File: src/rtl/nco_pkg.sv
// rtl/nco_pkg.sv - shared wave select codes, default widths and helpers for the NCO
package nco_pkg;

  localparam int ACC_W_DEF = 24;
  localparam int OUT_W_DEF = 12;

  localparam logic [1:0] WAVE_SAW  = 2'b00;
  localparam logic [1:0] WAVE_SQR  = 2'b01;
  localparam logic [1:0] WAVE_TRI  = 2'b10;
  localparam logic [1:0] WAVE_MUTE = 2'b11;

  // Offset-binary zero level for an out_w-bit sample
  function automatic int unsigned midscale(input int unsigned out_w);
    return 32'd1 << (out_w - 1);
  endfunction

endpackage

File: src/rtl/nco_tick_detect.sv
// rtl/nco_tick_detect.sv - rising-edge detector turning the 5 MHz level into a 1-cycle tick
module nco_tick_detect (
  input  logic i_clk50mhz,
  input  logic i_reset,
  input  logic i_level,
  output logic o_tick
);

  logic r_level_d;

  // Resets high so a level already high out of reset is not mistaken for an edge
  always_ff @(posedge i_clk50mhz) begin
    if (i_reset) begin
      r_level_d <= 1'b1;
    end else begin
      r_level_d <= i_level;
    end
  end

  assign o_tick = i_level & ~r_level_d;

endmodule

File: src/rtl/nco_osc.sv
// rtl/nco_osc.sv - phase-accumulator oscillator ticked by the 5 MHz level; NCO_PWM_EN adds pulse-width square
module nco_osc
  import nco_pkg::*;
#(
  parameter int ACC_W = ACC_W_DEF,
  parameter int OUT_W = OUT_W_DEF
) (
  input  logic             i_clk50mhz,
  input  logic             i_reset,
  input  logic             i_clk5mhz,
  input  logic [ACC_W-1:0] i_freq_word,
  input  logic             i_freq_load,
  input  logic [1:0]       i_wave,
  input  logic             i_sync,
`ifdef NCO_PWM_EN
  input  logic [OUT_W-1:0] i_pulse_width,
`endif
  output logic [OUT_W-1:0] o_sample,
  output logic             o_sample_valid,
  output logic             o_wrap
);

  localparam logic [OUT_W-1:0] MID = OUT_W'(midscale(OUT_W));

  logic             tick;
  logic [ACC_W-1:0] r_acc;
  logic [ACC_W-1:0] r_active;
  logic [ACC_W-1:0] r_pend_word;
  logic             r_pend_load;
  logic             r_pend_sync;
  logic             r_upd;
  logic             r_upd_wrap;
  logic [ACC_W-1:0] acc_inc;
  logic [ACC_W:0]   acc_sum;
  logic [OUT_W-1:0] phase;
  logic [OUT_W-1:0] tri_base;
  logic [OUT_W-1:0] shaped;
`ifdef NCO_PWM_EN
  logic [OUT_W-1:0] r_pw;
`endif

  nco_tick_detect u_tick (
    .i_clk50mhz (i_clk50mhz),
    .i_reset    (i_reset),
    .i_level    (i_clk5mhz),
    .o_tick     (tick)
  );

  // A pending word is added on the very tick that activates it
  assign acc_inc  = r_pend_load ? r_pend_word : r_active;
  assign acc_sum  = {1'b0, r_acc} + {1'b0, acc_inc};
  assign phase    = r_acc[ACC_W-1 -: OUT_W];
  assign tri_base = r_acc[ACC_W-2 -: OUT_W];

  always_comb begin
    shaped = MID;
    case (i_wave)
      WAVE_SAW: shaped = phase;
`ifdef NCO_PWM_EN
      WAVE_SQR: shaped = {OUT_W{phase < r_pw}};
`else
      WAVE_SQR: shaped = {OUT_W{~r_acc[ACC_W-1]}};
`endif
      WAVE_TRI: shaped = r_acc[ACC_W-1] ? ~tri_base : tri_base;
      default:  shaped = MID;
    endcase
  end

  always_ff @(posedge i_clk50mhz) begin
    if (i_reset) begin
      r_acc          <= '0;
      r_active       <= '0;
      r_pend_word    <= '0;
      r_pend_load    <= 1'b0;
      r_pend_sync    <= 1'b0;
      r_upd          <= 1'b0;
      r_upd_wrap     <= 1'b0;
      o_sample       <= '0;
      o_sample_valid <= 1'b0;
      o_wrap         <= 1'b0;
`ifdef NCO_PWM_EN
      r_pw           <= '0;
`endif
    end else begin
      r_upd <= tick;
      if (tick) begin
        if (r_pend_sync) begin
          r_acc      <= '0;
          r_upd_wrap <= 1'b0;
        end else begin
          r_acc      <= acc_sum[ACC_W-1:0];
          r_upd_wrap <= acc_sum[ACC_W];
        end
        if (r_pend_load) begin
          r_active <= r_pend_word;
        end
`ifdef NCO_PWM_EN
        r_pw <= i_pulse_width;
`endif
      end
      // A request landing on a tick cycle survives that tick and waits for the next
      r_pend_load <= i_freq_load | (r_pend_load & ~tick);
      r_pend_sync <= i_sync | (r_pend_sync & ~tick);
      if (i_freq_load) begin
        r_pend_word <= i_freq_word;
      end
      o_sample_valid <= r_upd;
      o_wrap         <= r_upd & r_upd_wrap;
      if (r_upd) begin
        o_sample <= shaped;
      end
    end
  end

endmodule

File: config.mk
export PLATFORM = asap7
export DESIGN_NAME = nco_osc
export DESIGN_NICKNAME = d
export VERILOG_FILES = /design/src/rtl/nco_pkg.sv /design/src/rtl/nco_tick_detect.sv /design/src/rtl/nco_osc.sv
export SDC_FILE = /design/constraint.sdc
export NUM_CORES = 1
export LEC_CHECK = 0
export BUFFER_PORTS_ARGS = -buffer_cell BUFx2_ASAP7_75t_R
export CORE_ASPECT_RATIO = 1.2
export CORE_MARGIN = 1
export CORE_UTILIZATION = 55
export CORNER = TC
export DETAILED_ROUTE_END_ITERATION = 16
export GPL_TIMING_DRIVEN = 0
export HOLD_SLACK_MARGIN = 2.0
export MAX_ROUTING_LAYER = M5
export PLACE_DENSITY = 0.85
export SYNTH_ARGS = -nofsm -noshare
export SYNTH_HDL_FRONTEND = slang
export SYNTH_SLANG_ARGS = --single-unit
export TNS_END_PERCENT = 1
File: constraint.sdc
# times in ps, capacitances in fF
create_clock -name i_clk50mhz -period 679 [get_ports i_clk50mhz]
set_input_delay 135.8 -clock i_clk50mhz [delete_from_list [all_inputs] [get_ports i_clk50mhz]]
set_output_delay 135.8 -clock i_clk50mhz [all_outputs]
set_load 1 [all_outputs]
==> results of run 1 <==
## layout make-up
class                   count  share of cell area, %
multi-input cells         498                   57.2
flip-flops and latches     91                   27.0
plain buffers              47                   4.03
repair buffers             44                   3.26
inverters                  72                   3.26
well taps                 102                   3.03
clock buffers              11                   1.50
clock inverters             5                  0.727
## state kept, by name, summed over array words and instances (netlist names)
signal / cells
r_pend_word: 24
r_acc: 24
r_active: 24
r_upd: 1
u_tick.r_level_d: 1
r_pend_load: 1
r_upd_wrap: 1
o_sample_valid: 1
o_sample: 12
r_pend_sync: 1
o_wrap: 1
## worst max-delay path, delay by kind of cell, from the launching register on
kind	cells	cell delay [ps]
AO/OA/AOI/OAI	6	172
flip-flops	1	83
buffers and inverters	3	84
XOR/XNOR	1	44
AND/OR/NAND/NOR	3	89
adder cells (fa/ha/maj)	1	32
## report_power, final
group	switching (mW)	leakage, nW	internal, mW
Clock	0.0609	2.54	0.0458
Sequential	0.00687	20.3	0.167
Combinational	0.0506	65.2	0.0429
## metrics by stage
| stage | util, % | area [um2] | std cells |
|---|---|---|---|
| after floorplan | - | 89.9 | 708 |
| final | 61.5 | 98.3 | 870 |
| after detailed placement | 60.1 | 96.1 | 854 |
| after global routing | 61.5 | 98.3 | 870 |
| after CTS | 61.5 | 98.3 | 870 |
| after global placement | 60.1 | 96.1 | 854 |
## worst min-delay path by stage
stage	start	end	slack, ps	cells after the start
floorplan	r_upd_wrap$_SDFFE_PP0P_	o_wrap$_SDFF_PP0_	69	2
global placement	r_upd_wrap$_SDFFE_PP0P_	o_wrap$_SDFF_PP0_	72	2
detailed placement	r_upd_wrap$_SDFFE_PP0P_	o_wrap$_SDFF_PP0_	72	2
CTS	r_upd_wrap$_SDFFE_PP0P_	o_wrap$_SDFF_PP0_	71	2
global route	r_upd_wrap$_SDFFE_PP0P_	o_wrap$_SDFF_PP0_	74	2
finish	r_upd_wrap$_SDFFE_PP0P_	o_wrap$_SDFF_PP0_	71	2
## cell usage in the layout, fill, tap and decap left out, types with 6 or more instances in the layout
| cell type | count |
|---|---|
| OA21x2 | 23 |
| AO21x1 | 32 |
| XNOR2x2 | 25 |
| NOR2x1 | 15 |
| AO221x1 | 19 |
| AO22x1 | 14 |
| OR3x1 | 13 |
| NAND2x1 | 84 |
| MAJx2 | 21 |
| OA211x2 | 82 |
| AOI21x1 | 7 |
| AO32x1 | 7 |
| AND3x1 | 26 |
| OR2x2 | 9 |
| INVx1 | 70 |
| OAI21x1 | 20 |
| AOI211x1 | 7 |
| BUFx2 | 84 |
| BUFx4 | 9 |
| DFFHQNx1 | 91 |
| AND4x1 | 8 |
| XOR2x2 | 9 |
| AO31x2 | 6 |
| AND2x2 | 32 |
## metal layers
layer / share of wire (%) / wire [um] / vias up / GRT usage (%)
M5: 2.3 / 46 / 0 / 2.82
M7: 0 / 0 / - / -
M6: 0 / 0 / 0 / -
M1: - / - / 2632 / -
M3: 54 / 1070 / 463 / 24.9
M4: 8.8 / 174 / 41 / 2.31
M2: 35 / 691 / 3766 / 23.3
## cells by family after synthesis
| logic type | count (synthesis) |
|---|---|
| fa+ha+maj | 22 |
| xor+xnor | 36 |
| buf+inv | 119 |
| simple gates | 209 |
| compound gates | 231 |
| flops | 91 |
==> impl_metrics.ini, run 1 <==
[timing]
worst_slack_ps = 151
skew_ps = 5.42
rsz0062_at_grt = no
fmax_mhz = 1890
hold_viol_final = 0
setup_viol = 0
slew_violations = 0
tightest_slew_ps = 81.7
timing.hold.ws_ps = 70.6
relSlewSlack_pct = 74.5
fin_crit_ps = 528
tns_ps = 0
fin_crit_sh_pct = 77.8

[placement]
dp_hpwl_um = 1540
port_buffers = 44
preCtsSetupSlack_ps = 160
place.gp.congestion = 0.681

[worst_setup_path]
critPathKind = register to register
worstPathArrival_ps = 582
rr_startpoint = r_pend_load$_SDFF_PP0_
cp-start-kind = register
critPathSlowestCell = DFFHQNx1
cp-startpoint = r_pend_load$_SDFF_PP0_
critPathMaxStageDelay_ps = 83
cp_common_cell = AO21x1
crit_end = r_acc[14]$_SDFFE_PP0P_
crit_chain = BUFx12f -> BUFx6f -> AND2x2 -> AO21x1 -> OR2x2 -> FAx1 -> INVx1 -> AOI22x1 -> AO221x1 -> AND3x1 -> AO21x1 -> XNOR2x2 -> OA211x2 -> AOI211x1
r2r-end = r_acc[14]$_SDFFE_PP0P_
endpoint_kind = register
r2r_slack_ps = 151
cp_data_required_time_ps = 733
ff2ff_path_depth = 14
cp_max_fo = 10

[layout]
antenna_cells = 0
seq_area_um2 = 26.5
nFillCells = 826
nets = 795
layout-drive-gt1-share_pct = 42.8
multi_input_area_um2 = 56.2
area.growth.synth_to_final_pct = 9.31

[clocking]
clk_latency_ps = 69
cts_sinks = 91
clk_pin_slew_ps = 29
cts_buffer_depth = 2
cts_resized = 0
htreeDepth = 3
numCtsBuffers = 9
cts_hold_buf = 0
cts_setup_buffers = 0
cts_tree = done
ctsRootBufferMaster = BUFx4

[yosys]
synth_comb_area_leader = compound AO/OA/AOI/OAI gates
synthAdderAreaFrac_pct = 3.29
yosys_warnings = 1
synth_common_cells = 91 x DFFHQNx1, 84 x NAND2x1, 82 x OA211x2, 70 x INVx1, 40 x BUFx2
synth_compound_area_share_pct = 31.0
syn_area_um2 = 89.9
post_synth_and_or_nand_nor_area_fraction_pct = 21.8
synth_area_per_cell_um2 = 0.127
yosysTopAreaCellShare_pct = 29.5
synth_most_common_cell = DFFHQNx1
synthXorXnorAreaFrac_pct = 6.45
ys_types = 47
ys_top_cells_by_area = DFFHQNx1 30%, OA211x2 11%, NAND2x1 8.2%
synth_ff_type = DFFHQNx1
synth_top_area_cell = DFFHQNx1
yosysSeqAreaShare_pct = 29.5
synthCells = 708
synth_nets = 740
ys_ff_latch = 91
async_reset_ff_share_pct = 0

[min_path]
hp-class = register to register

[route]
drc = 0
wl_um = 1980
drt_pass1_iterations = 4
vias = 6902
avgViaCountPerCell = 7.93
wl_per_cell_um = 2.28
antenna_left = 0
detail_route.iter0.violations = 233

[die]
core_um2 = 160
fp.dieW_um = 13.7
io-pin-count = 45
row_count = 51
die_area_um2 = 219
start_util_pct = 56.3
die-height_um = 16.0

[global_routing]
grt_pass1_vias = 6378
grt_remaining_overflow = 0
grt_start_max_net_pins = 17
grt_usage_pct = 14.4
grt_first_pass_wirelength_um = 3100

[status]
status = completed

[pwr]
p_leak_nw = 88.1
vdd_ir_drop_max_mv = 1.55
power.total_uw = 374
power.density_nw_per_um2 = 3800

[job]
drv_cap = 0
(Power assumes the default switching activity.)
==> run 2, diff against run 1 <==
==> constraint.sdc (replaced) <==
# times in ps, capacitances in fF
create_clock -name i_clk50mhz -period 530 [get_ports i_clk50mhz]
set_input_delay 106 -clock i_clk50mhz [delete_from_list [all_inputs] [get_ports i_clk50mhz]]
set_output_delay 106 -clock i_clk50mhz [all_outputs]
set_load 1 [all_outputs]
==> impl_metrics.ini, run 2 (synthesis results as in run 1) <==
[pwr]
p_int_uw = 328
power_frac_clock_pct = 28.4
vdd_ir_drop_max_mv = 1.99
seqPwrFrac_pct = 46.5
p_sw_share_pct = 31.5
pwr-share-comb_pct = 25.1
power.density_nw_per_um2 = 4860
power.total_uw = 478
p_leak_nw = 88.3
p_switching_uw = 151

[die]
io-pin-count = 45
die-height_um = 16.0
row_count = 51
start_util_pct = 56.3
fp.dieW_um = 13.7
die_area_um2 = 219
core_um2 = 160

[placement]
port_buffers = 44
place.gp.congestion = 0.681
placed_cell_area_um2 = 96.1
dp_hpwl_um = 1540

[global_routing]
grt_usage_pct = 14.4
grt_first_pass_wirelength_um = 3100
grt_pass1_vias = 6378
grt_remaining_overflow = 0
grt_start_max_net_pins = 17

[timing]
slew_violations = 0
relSlewSlack_pct = 75.5
setup_viol = 0
skew_ps = 5.49
fin_crit_ps = 516
fmax_mhz = 1940
tns_ps = 0
hold_viol_final = 0
fin_crit_sh_pct = 97.3
tightest_slew_ps = 78.5
rsz0062_at_grt = no

[clocking]
clk_latency_ps = 69
cts_hold_buf = 0
numCtsBuffers = 9
htreeDepth = 3
clk_pin_slew_ps = 29
ctsRootBufferMaster = BUFx4
cts_buffer_depth = 2
cts_sinks = 91
cts_tree = done

[worst_setup_path]
endpoint_kind = register
rr_startpoint = r_pend_load$_SDFF_PP0_
cp_top_family = compound AO/OA/AOI/OAI gates
crit_buf_inv = 3
critPathKind = register to register
ff2ff_path_depth = 14
cp-start-kind = register
r2r_slack_ps = 14
worstPathArrival_ps = 569
critPathMaxStageDelay_ps = 75
crit_chain = BUFx12f -> BUFx6f -> AND2x2 -> AO21x1 -> OR2x2 -> FAx1 -> INVx1 -> AOI22x1 -> AO221x1 -> AND3x1 -> AO21x1 -> XNOR2x2 -> OA211x2 -> AOI211x1
cp_max_fo = 10
cp_data_required_time_ps = 583
critPathSlowestCell = DFFHQNx2
r2r-end = r_acc[14]$_SDFFE_PP0P_
cp_common_cell = AO21x1

[layout]
layout_commonest_cell = DFFHQNx1
antenna_cells = 0
final_cell_mix = 90 x DFFHQNx1, 84 x NAND2x1, 84 x BUFx2
nFillCells = 827
fin_area_um2 = 98.5
nets = 797
top_regs = r_acc x24, r_active x24, r_pend_word x24
area.growth.synth_to_final_pct = 9.52
layout-drive-gt1-share_pct = 43.1

[route]
antenna_left = 0
avgViaCountPerCell = 7.84
vias = 6837
wl_um = 1970
detail_route.iter0.violations = 218
wl_per_cell_um = 2.26
drc = 0
drt_pass1_iterations = 4

[min_path]
hp-class = input pin to register
whs_endpoint = u_tick.r_level_d$_SDFF_PP1_
whs_path_depth = 2
min-delay-start = i_clk5mhz

[job]
drv_cap = 0

[status]
status = completed
==> run 2: changes by cell type in the layout (fill, tap and decap cells not counted) <==
cell,change
DFFHQNx1,-1
BUFx3,+2
DFFHQNx2,+1
==> run 2: per-layer routing <==
metal | GRT usage, % | vias up | routed length [um] | part of all wire (%)
M7 | - | - | 0 | 0
M6 | - | 0 | 0 | 0
M5 | 2.82 | 0 | 48 | 2.4
M4 | 2.31 | 45 | 169 | 8.6
M3 | 24.9 | 435 | 1070 | 54
M2 | 23.3 | 3721 | 688 | 35
M1 | - | 2636 | - | -
==> run 2: repair_timing <==
item | 4_1_cts | 5_1_grt
setup buffers | 0 | 2
resized for setup | 0 | 1
endpoints found under the setup margin | 0 | 1
==> run 2: worst reg2reg max path, stage by stage (launching register included) <==
cell and delay, ps:
DFFHQNx2 75, BUFx12f 29, BUFx6f 26, AND2x2 32
AO21x1 25, OR2x2 28, FAx1 32, INVx1 26
AOI22x1 23, AO221x1 41, AND3x1 35, AO21x1 36
XNOR2x2 45, OA211x2 33, AOI211x1 15
==> run 2: how the worst max path moves through the flow <==
stage | from | endpoint | slack, ps | cells past startpoint
2_1_floorplan | r_pend_load$_SDFF_PP0_ | r_acc[14]$_SDFFE_PP0P_ | 56 | 14
3_5_place_dp | r_pend_load$_SDFF_PP0_ | r_acc[14]$_SDFFE_PP0P_ | 11 | 14
6_report | r_pend_load$_SDFF_PP0_ | r_acc[14]$_SDFFE_PP0P_ | 14 | 14
3_3_place_gp | r_pend_load$_SDFF_PP0_ | r_acc[14]$_SDFFE_PP0P_ | 17 | 14
5_1_grt | r_pend_load$_SDFF_PP0_ | r_acc[14]$_SDFFE_PP0P_ | 2 | 14
4_1_cts | r_pend_load$_SDFF_PP0_ | r_acc[14]$_SDFFE_PP0P_ | 6 | 14
==> run 2: power by group through the flow <==
stage / combinational (mW) / sequential [mW] / clock, mW
6_report: 0.120 / 0.222 / 0.136
3_3_place_gp: 0.116 / 0.231 / 0
2_1_floorplan: 0.100 / 0.230 / 0
5_1_grt: 0.125 / 0.223 / 0.143
3_5_place_dp: 0.118 / 0.231 / 0
4_1_cts: 0.118 / 0.222 / 0.137
==> run 2: area by class of cell <==
class / count / area [um2] / share of cell area (%)
multi-input cells: 498 / 56.2 / 57.1
flip-flops and latches: 91 / 26.6 / 27.0
plain buffers: 47 / 3.97 / 4.03
repair buffers: 46 / 3.38 / 3.43
inverters: 72 / 3.21 / 3.26
well taps: 102 / 2.97 / 3.02
clock buffers: 11 / 1.47 / 1.50
clock inverters: 5 / 0.714 / 0.725
==> run 2: per-stage QoR <==
stage / setup WS (ps) / std cells / utilization, % / hold slack, ps
global route: 1.53 / 872 / 61.6 / 58.1
finish: 14.4 / 872 / 61.6 / 61.8
global placement: 17.1 / 854 / 60.1 / 71.5
floorplan: 56.2 / 708 / - / 69.2
detailed placement: 10.6 / 854 / 60.1 / 72.3
CTS: 5.73 / 870 / 61.5 / 60.8
